$ cat config.mk
export PLATFORM = ihp-sg13g2
export DESIGN_NAME = addsub_seq11
export DESIGN_NICKNAME = d
export VERILOG_FILES = /design/src/rtl/calc_pkg.sv /design/src/rtl/cla.sv /design/src/rtl/addsub_seq11.sv
export SDC_FILE = /design/constraint.sdc
export NUM_CORES = 1
export LEC_CHECK = 0
export ABC_AREA = 1
export BUFFER_PORTS_ARGS = -buffer_cell sg13g2_buf_2
export CAP_MARGIN = 10
export CELL_PAD_IN_SITES_DETAIL_PLACEMENT = 1
export CELL_PAD_IN_SITES_GLOBAL_PLACEMENT = 1
export CORE_ASPECT_RATIO = 1.1
export CORE_MARGIN = 20
export CORE_UTILIZATION = 41
export DETAILED_ROUTE_END_ITERATION = 8
export PLACE_DENSITY = 0.81
export SETUP_SLACK_MARGIN = 0.4
export SKIP_CTS_REPAIR_TIMING = 1
export SYNTH_ARGS = -nofsm -noshare
export SYNTH_HDL_FRONTEND = slang
export SYNTH_HIERARCHICAL = 1
export SYNTH_SLANG_ARGS = --single-unit
$ cat constraint.sdc
create_clock -name CLK -period 1.39 [get_ports CLK]
set_input_delay 0.278 -clock CLK [delete_from_list [all_inputs] [get_ports CLK]]
set_output_delay 0.278 -clock CLK [all_outputs]
set_load 0.005 [all_outputs]
$ cat src/rtl/calc_pkg.sv
// Shared definitions for the calculator datapath: sequencer state encoding,
// opcode values and operand/result widths.
package calc_pkg;

  typedef enum logic [1:0] {
    IDLE = 2'd0,
    RUN  = 2'd1,
    DONE = 2'd2
  } state_e;

  localparam logic OP_ADD = 1'b0;
  localparam logic OP_SUB = 1'b1;

  localparam int W_OPND = 11;
  localparam int W_RES  = 12;

endpackage

$ cat src/rtl/cla.sv
// 4-bit carry-lookahead adder; purely combinational.
module cla (
  input  logic [3:0] a,
  input  logic [3:0] b,
  input  logic       cin,
  output logic [3:0] sum,
  output logic       cout
);

  logic [3:0] g;
  logic [3:0] p;
  logic [4:0] c;

  always_comb begin
    g    = a & b;
    p    = a ^ b;
    c[0] = cin;
    c[1] = g[0] | (p[0] & cin);
    c[2] = g[1] | (p[1] & g[0]) | (p[1] & p[0] & cin);
    c[3] = g[2] | (p[2] & g[1]) | (p[2] & p[1] & g[0]) | (p[2] & p[1] & p[0] & cin);
    c[4] = g[3] | (p[3] & g[2]) | (p[3] & p[2] & g[1]) | (p[3] & p[2] & p[1] & g[0])
         | (p[3] & p[2] & p[1] & p[0] & cin);
    sum  = p ^ c[3:0];
    cout = c[4];
  end

endmodule

$ cat src/rtl/addsub_seq11.sv
// 11-bit signed add/subtract sequencer: one nibble per cycle through a shared
// cla, carry chained through a register, result published only on completion.
module addsub_seq11
  import calc_pkg::*;
#(
  parameter int NIB = 3
) (
  input  logic                CLK,
  input  logic                RST,
  input  logic                START,
  input  logic                OP,
  input  logic [W_OPND-1:0]   A,
  input  logic [W_OPND-1:0]   B,
  output logic                BUSY,
  output logic                DONE,
  output logic [W_RES-1:0]    RESULT,
  output logic                OVF,
  output logic                CARRY
);

  state_e             state_q, state_d;
  logic [1:0]         idx_q, idx_d;
  logic               cry_q, cry_d;
  logic [W_RES-1:0]   ae_q, ae_d;
  logic [W_RES-1:0]   be_q, be_d;
  logic [W_RES-1:0]   shadow_q, shadow_d;
  logic [W_RES-1:0]   result_q, result_d;
  logic               ovf_q, ovf_d;
  logic               carry_out_q, carry_out_d;

  logic [3:0]         nib_a, nib_b, nib_sum;
  logic               nib_cout;

  assign nib_a = ae_q[{idx_q, 2'b00} +: 4];
  assign nib_b = be_q[{idx_q, 2'b00} +: 4];

  cla u_cla (
    .a    (nib_a),
    .b    (nib_b),
    .cin  (cry_q),
    .sum  (nib_sum),
    .cout (nib_cout)
  );

  always_ff @(posedge CLK) begin
    if (RST) begin
      state_q     <= calc_pkg::IDLE;
      idx_q       <= 2'd0;
      cry_q       <= 1'b0;
      ae_q        <= '0;
      be_q        <= '0;
      shadow_q    <= '0;
      result_q    <= '0;
      ovf_q       <= 1'b0;
      carry_out_q <= 1'b0;
    end else begin
      state_q     <= state_d;
      idx_q       <= idx_d;
      cry_q       <= cry_d;
      ae_q        <= ae_d;
      be_q        <= be_d;
      shadow_q    <= shadow_d;
      result_q    <= result_d;
      ovf_q       <= ovf_d;
      carry_out_q <= carry_out_d;
    end
  end

  always_comb begin
    state_d     = state_q;
    idx_d       = idx_q;
    cry_d       = cry_q;
    ae_d        = ae_q;
    be_d        = be_q;
    shadow_d    = shadow_q;
    result_d    = result_q;
    ovf_d       = ovf_q;
    carry_out_d = carry_out_q;
    unique case (state_q)
      calc_pkg::IDLE, calc_pkg::DONE: begin
        state_d = calc_pkg::IDLE;
        if (START) begin
          // Subtraction is A + ~B + 1: invert B here, the +1 rides in on the carry.
          ae_d    = {A[W_OPND-1], A};
          be_d    = (OP == OP_SUB) ? ~{B[W_OPND-1], B} : {B[W_OPND-1], B};
          cry_d   = OP;
          idx_d   = 2'd0;
          state_d = calc_pkg::RUN;
        end
      end
      calc_pkg::RUN: begin
        shadow_d[{idx_q, 2'b00} +: 4] = nib_sum;
        cry_d = nib_cout;
        idx_d = idx_q + 2'd1;
        if (idx_q == 2'(NIB - 1)) begin
          result_d    = {nib_sum, shadow_q[7:0]};
          ovf_d       = nib_sum[3] ^ nib_sum[2];
          carry_out_d = nib_cout;
          state_d     = calc_pkg::DONE;
        end
      end
      default: state_d = calc_pkg::IDLE;
    endcase
  end

  always_comb begin
    BUSY   = (state_q == calc_pkg::RUN);
    DONE   = (state_q == calc_pkg::DONE);
    RESULT = result_q;
    OVF    = ovf_q;
    CARRY  = carry_out_q;
  end

endmodule

; After elaboration in Yosys (flattened, before gate mapping)
; Cells that the tools add are included.
[totals]
regBits = 54
latch_bits = 0
ramBits = 0
romBits = 0
inputBits = 26
out_inout_bits = 16
wordCells = 66
mem_count = 0
[op_classes]
add_sub_neg = 2
multipliers = 0
div = 0
n_lt_le_gt_ge = 0
n_eq_ne = 5
shifts = 4
n_mux = 9
n_bitwise = 31
n_reduce_logical = 6
[ops]
columns = cell, n
row1 = 12-bit by 5-bit indexed part select with 4-bit output, 2
row2 = 1-bit AND, 16
row3 = 12-bit bitwise mux, 1
row4 = 12-bit 2-to-1 mux, 1
row5 = 12-bit NOT, 1
row6 = 4-bit by 6-bit variable shift with 12-bit output (first input constant), 1
row7 = 4-bit by 6-bit indexed part select with 12-bit output, 1
row8 = 1-bit bitwise OR, 10
row9 = 2-bit one-hot mux with 2 select lines, 2
row10 = 4-bit XOR, 2
row11 = 4-bit negation with 6-bit output, 1
row12 = 2-bit AND reduction, 3
row13 = 4-bit AND, 1
row14 = 2-bit equality test (second input constant), 2
row15 = 2-bit 2-to-1 mux, 2
row16 = 2-bit by 1-bit adder with 2-bit output (second input constant), 1
row17 = 2-bit by 1-bit equality test with 1-bit output (second input constant), 1
row18 = 2-bit zero test, 1
row19 = 1-bit 2-to-1 mux, 2
row20 = 2-bit by 1-bit inequality test with 1-bit output (second input constant), 1
row21 = 2-bit inequality test (second input constant), 1
row22 = 1-bit one-hot mux with 2 select lines, 1
row23 = 2-bit nonzero test, 1
row24 = 2-bit OR reduction, 1
row25 = 1-bit XOR, 1

; Logic depth before layout (Yosys ltp)
; Gate-level depths: netlist of the first run.
[depth]
depth_word = 9
depth_mapped = 17
depth_no_buf = 17

; Hierarchy
; The synthesis of the first run kept the hierarchy.
[by_module_without_submodules]
columns = mod, n_inst, cells_per_inst, area_each_um2
row1 = addsub_seq11, 1, 269, 4396.3
row2 = cla, 1, 24, 239.5

; Worst setup path after synthesis of the first run
; No wires, ideal clock.
[synth_timing]
path_type = register -> register
start = register idx_q[1]
end = register ovf_q, in the netlist OVF
setup_time_ns = 0.120
arrival_ns = 1.266
required_time_ns = 1.270
slack_ns = 0.004
path_stages_with_launch = 18
n_path_buf = 0
synth_period_minus_slack_ns = 1.386
path_cell_list = dfrbpq_1 inv_2 nand2_1 inv_1 nand2_1 nand3_1 nor2_2 o21ai_1 nand2_1 nand2_2 nand2_2 nand2_2 nand2_1 nand2_1 xnor2_1 nand2_1 nand2_1 nor2_1
[synth_between]
word_cells_on_any_way = 21
[synth_lines]
columns = item, line
row1 = from (decl), addsub_seq11.sv:22  ; logic [1:0] idx_q, idx_d;
row2 = from (signal assigned), addsub_seq11.sv:58  ; idx_q <= idx_d;
row3 = 12-bit by 5-bit indexed part select with 4-bit output (*), addsub_seq11.sv:34  ; assign nib_a = ae_q[{idx_q, 2'b00} +: 4];
row4 = named net nib_a[0], addsub_seq11.sv:31  ; logic [3:0] nib_a, nib_b, nib_sum;
row5 = 4-bit AND / 4-bit XOR (equally long branches), "cla.sv:15, cla.sv:16"
row6 = 1-bit AND, cla.sv:20  ; c[3] = g[2] | (p[2] & g[1]) | (p[2] & p[1] & g[0]) | (p[2] & p[1] & p[0] & cin);
row7 = 1-bit bitwise OR / 1-bit AND (equally long branches), cla.sv:20
row8 = 1-bit bitwise OR (*), cla.sv:20
row9 = 4-bit XOR (*), cla.sv:23  ; sum = p ^ c[3:0];
row10 = named net nib_sum[3], addsub_seq11.sv:31
row11 = 1-bit XOR (*), addsub_seq11.sv:97  ; ovf_d = nib_sum[3] ^ nib_sum[2];
row12 = to (signal assigned), addsub_seq11.sv:64  ; ovf_q <= ovf_d;
row13 = to (decl), addsub_seq11.sv:28  ; logic ovf_q, ovf_d;
; The timed path passes the listed nets; every way through them passes the cells marked *.
; A chain may end at the register's enable or synchronous reset.

; Final worst setup path of the first run
[layout_timing]
start = register idx_q[0]
end = register shadow_q[2]
[layout_between]
word_cells_on_any_way = 24
[layout_lines]
columns = item, line
row1 = 12-bit by 5-bit indexed part select with 4-bit output, addsub_seq11.sv:34
row2 = named net nib_a[2], addsub_seq11.sv:31
row3 = 4-bit XOR, cla.sv:16  ; p = a ^ b;
row4 = 4-bit XOR, cla.sv:23
row5 = named net nib_sum[2], addsub_seq11.sv:31
row6 = 4-bit by 6-bit indexed part select with 12-bit output, addsub_seq11.sv:92  ; shadow_d[{idx_q, 2'b00} +: 4] = nib_sum;
row7 = 12-bit bitwise mux, addsub_seq11.sv:92
row8 = to (signal assigned), addsub_seq11.sv:62  ; shadow_q <= shadow_d;
row9 = to (decl), addsub_seq11.sv:26  ; logic [W_RES-1:0] shadow_q, shadow_d;
; The timed path passes the listed nets, and every way through them passes these cells.

==> results of run 1 <==
-- power groups by stage --
stage          Combinational, W  Sequential (W)  Clock (W)
3_3_place_gp           0.000337         0.00206          0
2_1_floorplan          0.000251         0.00205          0
5_1_grt                0.000445         0.00204   0.000648
6_report               0.000398         0.00203   0.000578
4_1_cts                0.000355         0.00203   0.000598
3_5_place_dp           0.000351         0.00206          0
-- cell families after synthesis --
kind of cell	Yosys count
AOI/OAI and AO/OA	61
xor gates and xnor gates	18
buffers and inverters	35
DFF	49
other	1
and+or+nand+nor	129
-- state kept, by name (all words and copies together), names as in the netlist --
register and count:
CARRY 1, OVF 1, RESULT 12, ae_q 11, be_q 11, cry_q 1, idx_q 2, shadow_q 8
state_q 2
-- metrics by stage --
| step | hold slack [ns] | utilization | setup slack (ns) | instances |
|---|---|---|---|---|
| final | 0.230 | 0.549 | -0.0148 | 430 |
| after global routing | 0.213 | 0.549 | -0.142 | 430 |
| after CTS | 0.215 | 0.522 | -0.0724 | 407 |
| after detailed placement | 0.288 | 0.506 | -0.0494 | 391 |
| after global placement | 0.277 | 0.506 | 0.0349 | 391 |
| after floorplan | 0.265 | - | 0.0845 | 341 |
-- synthesized netlist by cell type --
| cell type | count |
|---|---|
| sg13g2_nand3b_1 | 1 |
| sg13g2_buf_4 | 3 |
| sg13g2_inv_2 | 3 |
| sg13g2_xnor2_1 | 13 |
| sg13g2_dfrbpq_1 | 49 |
| sg13g2_nor2_2 | 8 |
| sg13g2_nor2b_1 | 3 |
| sg13g2_inv_4 | 2 |
| sg13g2_buf_2 | 5 |
| sg13g2_xor2_1 | 5 |
| sg13g2_nand2b_1 | 4 |
| sg13g2_nand2_2 | 16 |
| sg13g2_a21oi_2 | 9 |
| sg13g2_nand3_1 | 11 |
| sg13g2_nor3_1 | 5 |
| sg13g2_nand2_1 | 60 |
| sg13g2_buf_1 | 3 |
| sg13g2_buf_8 | 2 |
| sg13g2_a21oi_1 | 29 |
| sg13g2_o21ai_1 | 23 |
| sg13g2_inv_1 | 17 |
| sg13g2_nor2_1 | 21 |
| sg13g2_tiehi | 1 |
-- final timing paths --
path / endpoint / from / cells after the start
max: shadow_q[2] / idx_q[0] / 9
min: RESULT[3] / RST / 2
max reg2reg: shadow_q[2] / idx_q[0] / 9
min reg2reg: ae_q[9] / ae_q[9] / 2
-- area by class of cell --
cell class / instances / area [um^2]
Clock inverter: 7 / 38.1
Sequential cell: 49 / 2410
Inverter: 22 / 143
Timing Repair Buffer: 86 / 777
Tie cell: 49 / 356
Fill cell: 743 / 4810
Multi-Input combinational cell: 208 / 2010
Clock buffer: 9 / 131
-- routing by layer --
metal / vias to the layer above / GRT usage / share of wire
Metal5: - / 0 / 0
Metal4: 0 / 0 / 0.011
Metal3: 27 / 0.0873 / 0.38
Metal2: 964 / 0.158 / 0.60
Metal1: 1197 / - / -
==> results.yml, run 1 <==
placed_design:
  post-dp-hpwl_mm: 7.12
  gp_congestion: 0.509
  dpl-instance-area_um2: 5400
  port-buffer-count: 41
critical_path:
  crit_fanout: 7
  cp_num_buf_inv: 2
  top_delay_family_on_crit_path: "simple AND/OR/NAND/NOR gates"
  setup.worst_path.class: "flip-flop to flip-flop"
  critical_path.slowest_cell: "sg13g2_dfrbpq_2"
  crit_path_max_incr_delay_ns: 0.22
  worst-r2r-setup-slack_ns: -0.01
  worstSetupEndpointType: "flip-flop"
  critPathLaunchType: "flip-flop"
  critical_path_required_time_ns: 1.50
  crit_chain: "nor2_2 -> buf_1 -> nand2_1 -> nand3_1 -> xor2_1 -> xor2_1 -> buf_1 -> nor2_1 -> nor3_1"
  critPathArrivalTime_ns: 1.51
yosys:
  yosys-top-cells-area: "sg13g2_dfrbpq_1, sg13g2_nand2_1, sg13g2_a21oi_1"
  synth_cell_type_count: 23
  synth_compound_area_frac: 0.130
  mappedNetlistArea_um2: 4640
  post_synth_xor_area_fraction: 0.0564
  leading_area_contributor_after_synthesis: "sg13g2_dfrbpq_1"
  seq_area_frac_synth: 0.518
  synth_seq_cells: 49
  syn-instance-count: 293
  synth_simple_gate_area_share: 0.231
  ys.warnings.count: 4
  yosys.area.top_type_share: 0.518
  dominant_combinational_cell_family_by_area_after_synthesis: "simple AND/OR/NAND/NOR gates"
  syn_avg_cell_area_um2: 15.8
  synthMuxAreaShare: 0
global_routing:
  grt_antenna_before_repair: 0
  grt_start_max_net_pins: 9
  grt_pass1_wl_mm: 14.2
  global_route.usage.total: 0.0593
  grt_remaining_overflow: 0
  first_global_vias: 2246
finish:
  nNetsFinal: 451
  layout.cells.most_common_list: "sg13g2_tiehi, sg13g2_dfrbpq_1, sg13g2_nand2_1, sg13g2_buf_2, sg13g2_buf_1"
  final_layout_size_suffix_gt1_frac: 0.281
  mostFrequentLayoutCell: "sg13g2_tiehi"
  area.growth.synth_to_final_pct: 26.4
  finish.instance_area_um2: 5860
  antennaDiodeCount: 0
cts:
  tritoncts: "done"
  clk_latency_ns: 0.24
  cts.reportedPaths.clkPinSlew_ns: 0.05
  h-tree-depth: 3
  cts_num_sinks: 49
  cts_root_buffer: "sg13g2_buf_4"
  clock_path_buffers: 2
  cts_inserted_buffers: 9
timing:
  worst_pin_slew_ns: 0.247
  period_needed_ns: 1.40
  finalSetupTns_ns: -0.0268
  drv_fanout: 0
  finalCritPeriodShare: 1.01
  timing_hold_violations_final: 0
  worst_slack_ns: -0.0148
  fmax_mhz: 712
  setup_viol_count_final: 3
  final.setup_skew_ns: 0.00521
  slew_violations: 0
  unrepaired_setup_endpoints_after_global_routing: "yes"
  timing.slew.headroom: 0.902
drt:
  drt-vias-per-instance: 5.09
  drc_errors: 0
  metal4RoutedLength_um: 107
  route.vias.total: 2188
  wire_per_inst_um: 22.0
  first_pass_iters: 4
  drt_wl_total_mm: 9.47
  wl_metal2_mm: 5.73
  metal3_layer_wire_length_in_the_routed_design_mm: 3.64
  first_iter_violations: 91
  ant_nets: 0
floorplan:
  std_cell_core_area_um2: 10700
  taps: 0
  starting_density_of_the_core: 0.435
  floorplan.die.width_um: 141
  rows: 28
  die_h_um: 152
  top_level_ports: 42
  die-area_um2: 21400
power:
  intPower_w: 0.00242
  power_density_nw_per_um2: 514
  p_leak_nw: 284
  power_w: 0.00301
  clock_share_of_power: 0.192
  power.ir.vdd_worst_v: 0.00344
  share_seq_of_total_power: 0.676
  sw_frac_of_total: 0.196
  power_frac_comb: 0.132
  p_sw_w: 0.000589
hold_path:
  holdCritPathClass: "primary input to flip-flop"
status:
  failed_checks: "setup timing"
  run_status: "finished, violations left"
flow_run:
  maxCapViolCount: 0
Power figures use the tool's default switching activity.
==> run 2, diff against run 1 <==
--- a/config.mk
+++ b/config.mk
@@ -6,7 +6,6 @@
 export NUM_CORES = 1
 export LEC_CHECK = 0
 export ABC_AREA = 1
-export BUFFER_PORTS_ARGS = -buffer_cell sg13g2_buf_2
 export CAP_MARGIN = 10
 export CELL_PAD_IN_SITES_DETAIL_PLACEMENT = 1
 export CELL_PAD_IN_SITES_GLOBAL_PLACEMENT = 1
@@ -14,7 +13,8 @@
 export CORE_MARGIN = 20
 export CORE_UTILIZATION = 41
 export DETAILED_ROUTE_END_ITERATION = 8
-export PLACE_DENSITY = 0.81
+export DONT_BUFFER_PORTS = 1
+export PLACE_DENSITY = 0.75
 export SETUP_SLACK_MARGIN = 0.4
 export SKIP_CTS_REPAIR_TIMING = 1
 export SYNTH_ARGS = -nofsm -noshare
==> run 2 against run 1 <==
  * Hold slack got worse by 0.14 ns
  * Worst setup slack got worse by 0.035 ns
  * Largest power group unchanged
  * Fmax decreased by 2.4%
  * Power decreased by 0.48%
  * Design area decreased by 5.2%
  * First-iteration DRC count decreased by 12%
  * Global-route usage decreased by 0.36 points
  * Register-to-register slack got worse by 0.04 ns
  * Die area unchanged
  * Non-clock buffer count decreased by 37
  * The run still ends with setup timing unresolved
==> results.yml, run 2 (same netlist as run 1, synthesis figures left out) <==
timing:
  worst_slack_ns: -0.0501
  slew_violations: 0
  final.setup_skew_ns: 0.00381
  drv_fanout: 0
  finalCritPeriodShare: 1.04
  setup_viol_count_final: 6
  worst_pin_slew_ns: 0.194
  finalSetupTns_ns: -0.111
  timing.slew.headroom: 0.923
  fmax_mhz: 694
  unrepaired_setup_endpoints_after_global_routing: "yes"
  timing_hold_violations_final: 0
  period_needed_ns: 1.44
cts:
  clock_path_buffers: 2
  h-tree-depth: 3
  cts_num_sinks: 49
  cts_inserted_buffers: 9
  tritoncts: "done"
  cts_root_buffer: "sg13g2_buf_4"
  cts.reportedPaths.clkPinSlew_ns: 0.05
  clk_latency_ns: 0.24
finish:
  final_layout_size_suffix_gt1_frac: 0.198
  antennaDiodeCount: 0
  final.fill_count: 760
  nNetsFinal: 414
  final_cells: 393
  area.growth.synth_to_final_pct: 19.8
  finish.instance_area_um2: 5550
  largest_register_ffs: 12
  layout.cells.most_common_list: "sg13g2_nand2_1, sg13g2_tiehi, sg13g2_dfrbpq_1"
  mostFrequentLayoutCell: "sg13g2_nand2_1"
drt:
  route.vias.total: 2003
  wire_per_inst_um: 22.3
  ant_nets: 0
  first_pass_iters: 4
  drt-vias-per-instance: 5.10
  drt_wl_total_mm: 8.75
  first_iter_violations: 80
  drc_errors: 0
critical_path:
  worst_setup_path_startpoint: "idx_q[0]"
  critical_path.slowest_cell: "sg13g2_dfrbpq_2"
  critical_path_required_time_ns: 1.51
  crit_fanout: 5
  crit_path_max_incr_delay_ns: 0.22
  worstSetupEndpointType: "flip-flop"
  setup.worst_path.class: "flip-flop to flip-flop"
  critPathLaunchType: "flip-flop"
  critPathArrivalTime_ns: 1.56
  critPathMostFrequentCell: "sg13g2_nand2_1"
  critical_path.reg2reg.startpoint: "idx_q[0]"
  crit_chain: "nor2_2 -> buf_1 -> buf_1 -> nand2_1 -> nand3_1 -> xor2_1 -> nand2_2 -> nand3_1 -> nand2_2 -> xnor2_1 -> nand2_1 -> nand2_1 -> nor2_1"
  rr_worst_depth: 13
global_routing:
  grt_start_max_net_pins: 22
  global_route.usage.total: 0.0558
  grt_pass1_wl_mm: 13.1
  first_global_vias: 2036
  grt_remaining_overflow: 0
  grt_antenna_before_repair: 0
power:
  p_sw_w: 0.000565
  sw_frac_of_total: 0.188
  share_seq_of_total_power: 0.679
  power.ir.vdd_worst_v: 0.00593
  clock_share_of_power: 0.191
  p_leak_nw: 305
  power_density_nw_per_um2: 540
  intPower_w: 0.00243
  power_frac_comb: 0.129
floorplan:
  floorplan.die.width_um: 141
  rows: 28
  die-area_um2: 21400
  die_h_um: 152
  taps: 0
  top_level_ports: 42
  starting_density_of_the_core: 0.435
  std_cell_core_area_um2: 10700
hold_path:
  holdPathStages: 1
  holdCritPathClass: "primary input to flip-flop"
  holdCritStartpoint: "RST"
flow_run:
  maxCapViolCount: 0
placed_design:
  dpl-instance-area_um2: 5040
  port-buffer-count: 0
  post-dp-hpwl_mm: 6.50
  dp_worst_setup_slack_ns: -0.0619
  gp_congestion: 0.494
  place_inst: 348
status:
  run_status: "finished, violations left"
  failed_checks: "setup timing"
run 2: worst paths after layout:
check          endpoint  slack, ns
max reg2reg         OVF      -0.05
min          RESULT[11]       0.09
max                 OVF      -0.05
min reg2reg   RESULT[2]       0.30
run 2: per-stage QoR:
step,utilization,hold WS [ns],total power (W)
finish,0.520,0.0867,0.00300
global route,0.520,0.0600,0.00312
CTS,0.489,0.0867,0.00297
detailed placement,0.473,0.285,0.00239
global placement,0.473,0.280,0.00238
floorplan,-,0.265,0.00230
run 2: power by group through the flow:
stage                     registers, W  logic (W)  clock network, W
after floorplan                0.00205   0.000251                 0
final                          0.00203   0.000388          0.000573
after CTS                      0.00203   0.000332          0.000601
after detailed placement       0.00206   0.000330                 0
after global placement         0.00206   0.000321                 0
after global routing           0.00204   0.000430          0.000653
run 2: critical path: cells and delay by family (launching register included):
kind / cells / cell delay [ns]
flip-flops: 1 / 0.22
buffers and inverters: 2 / 0.21
AND/OR/NAND/NOR: 9 / 0.61
XOR/XNOR: 2 / 0.27
run 2: area by class of cell:
class	count	area [um^2]	area share
Clock buffer	9	131	0.0235
Inverter	22	149	0.0268
Clock inverter	7	38.1	0.00686
Sequential cell	49	2410	0.433
Tie cell	49	356	0.0641
Multi-Input combinational cell	208	1980	0.357
Timing Repair Buffer	49	490	0.0882
run 2: metal layers:
metal / vias up / GRT usage / wire length, um
Metal5: - / 0 / 0
Metal4: 0 / 0 / 71
Metal1: 1122 / - / -
Metal2: 875 / 0.146 / 5030
Metal3: 6 / 0.0836 / 3650
==> run 3, diff against run 2 <==
--- a/config.mk
+++ b/config.mk
@@ -12,9 +12,10 @@
 export CORE_ASPECT_RATIO = 1.1
 export CORE_MARGIN = 20
 export CORE_UTILIZATION = 41
+export CTS_BUF_LIST = sg13g2_buf_16
 export DETAILED_ROUTE_END_ITERATION = 8
 export DONT_BUFFER_PORTS = 1
-export PLACE_DENSITY = 0.75
+export PLACE_DENSITY_LB_ADDON = 0.12
 export SETUP_SLACK_MARGIN = 0.4
 export SKIP_CTS_REPAIR_TIMING = 1
 export SYNTH_ARGS = -nofsm -noshare
==> run 3 against run 2 <==
  * The run still ends with setup timing unresolved
  * Fmax decreased by 1.3%
  * Sequential cell count unchanged
  * Sequential share of layout area shrank 1.7 points
  * Via count decreased by 0.20%
  * Critical path depth is 1 lower
  * Hold slack better by 0.085 ns
  * Largest power group unchanged
  * Critical endpoint unchanged
==> results.yml, run 3 (same netlist as run 1, synthesis figures left out) <==
drt:
  drt-vias-per-instance: 5.05
  wire_per_inst_um: 22.0
  first_pass_iters: 4
  drc_errors: 0
  first_iter_violations: 70
  drt_wl_total_mm: 8.71
  ant_nets: 0
  route.vias.total: 1999
power:
  p_sw_w: 0.000671
  sw_frac_of_total: 0.177
  power_density_nw_per_um2: 656
  power.ir.vdd_worst_v: 0.00984
  clock_share_of_power: 0.366
  intPower_w: 0.00312
  power_frac_comb: 0.095
  share_seq_of_total_power: 0.540
  p_leak_nw: 296
placed_design:
  port-buffer-count: 0
  post-dp-hpwl_mm: 6.46
  gp_congestion: 0.482
  dp_worst_setup_slack_ns: -0.0934
  place_inst: 351
timing:
  worst_pin_slew_ns: 0.201
  hold_ws_ns: 0.171
  setup_viol_count_final: 8
  drv_fanout: 0
  final.setup_skew_ns: 0.00216
  worst_slack_ns: -0.0684
  timing_hold_violations_final: 0
  period_needed_ns: 1.46
  fmax_mhz: 686
  finalCritPeriodShare: 1.05
  timing.slew.headroom: 0.920
  unrepaired_setup_endpoints_after_global_routing: "yes"
  slew_violations: 0
  finalSetupTns_ns: -0.290
floorplan:
  die-area_um2: 21400
  rows: 28
  die_h_um: 152
  top_level_ports: 42
  taps: 0
  std_cell_core_area_um2: 10700
  floorplan.die.width_um: 141
  starting_density_of_the_core: 0.435
critical_path:
  crit_fanout: 6
  setup.worst_path.class: "flip-flop to flip-flop"
  critPathLaunchType: "flip-flop"
  critPathArrivalTime_ns: 1.50
  worstSetupEndpointType: "flip-flop"
  critical_path_required_time_ns: 1.44
  rr_worst_depth: 12
flow_run:
  maxCapViolCount: 0
global_routing:
  grt_pass1_wl_mm: 13.2
  grt_remaining_overflow: 0
  grt_antenna_before_repair: 0
  grt_start_max_net_pins: 22
  first_global_vias: 2137
  global_route.usage.total: 0.0549
status:
  run_status: "finished, violations left"
  failed_checks: "setup timing"
finish:
  mostFrequentLayoutCell: "sg13g2_nand2_1"
  largest_register_ffs: 12
  layout.cells.most_common_list: "sg13g2_nand2_1, sg13g2_tiehi, sg13g2_dfrbpq_1"
  final_cells: 396
  final_layout_size_suffix_gt1_frac: 0.187
  area.growth.synth_to_final_pct: 24.7
  final.fill_count: 746
  nNetsFinal: 417
  antennaDiodeCount: 0
  final_util: 0.542
cts:
  clk_latency_ns: 0.16
  cts_inserted_buffers: 9
  h-tree-depth: 3
  cts_num_sinks: 49
  cts_root_buffer: "sg13g2_buf_16"
  tritoncts: "done"
  cts.reportedPaths.clkPinSlew_ns: 0.02
  clock_path_buffers: 2
hold_path:
  holdPathStages: 1
  holdCritPathClass: "primary input to flip-flop"
==> run 3: per-stage QoR <==
step                      total power, W  cell area [um^2]
after floorplan                  0.00230              5000
after global placement           0.00236              5020
after detailed placement         0.00237              5020
after CTS                        0.00377              5460
after global routing             0.00391              5780
final                            0.00379              5780
==> run 3: final cells by class <==
type                       instances  area (um^2)  share of cell area
sequential                        49         2400               0.416
timing repair buffer              52          446              0.0772
inverter                          22          147              0.0254
clock inverter                     7         38.1             0.00659
clock buffer                       9          408              0.0706
tie                               49          356              0.0615
multi-input combinational        208         1980               0.343
==> run 3: path summary, 6_finish.rpt <==
check	to	startpoint	slack, ns
min reg2reg	ae_q[6]	ae_q[6]	0.28
max	OVF	idx_q[0]	-0.07
min	state_q[0]	RST	0.17
max reg2reg	OVF	idx_q[0]	-0.07
==> run 3: power by group through the flow <==
stage                     sequential [W]  combinational, W  clock [W]
after detailed placement         0.00206          0.000314          0
after floorplan                  0.00205          0.000251          0
after global placement           0.00206          0.000306          0
final                            0.00205          0.000359    0.00139
after global routing             0.00205          0.000400    0.00146
after CTS                        0.00205          0.000315    0.00141
==> run 3: per-layer routing <==
metal	track usage	vias up	wire length, um
Metal1	-	1130	-
Metal2	0.142	859	5250
Metal5	0	-	0
Metal3	0.0840	10	3430
Metal4	0	0	28
==> run 3: worst max-delay path, stage by stage (launching register included) <==
cell and delay, ns:
sg13g2_dfrbpq_2 0.21, sg13g2_nor2_2 0.17, sg13g2_buf_1 0.13, sg13g2_nand2_1 0.05
sg13g2_nand3_1 0.08, sg13g2_xor2_1 0.14, sg13g2_nand2_1 0.08, sg13g2_nand2_2 0.05
sg13g2_xor2_1 0.17, sg13g2_xnor2_1 0.13, sg13g2_nand2_1 0.06, sg13g2_nand2_1 0.04
sg13g2_nor2_1 0.04
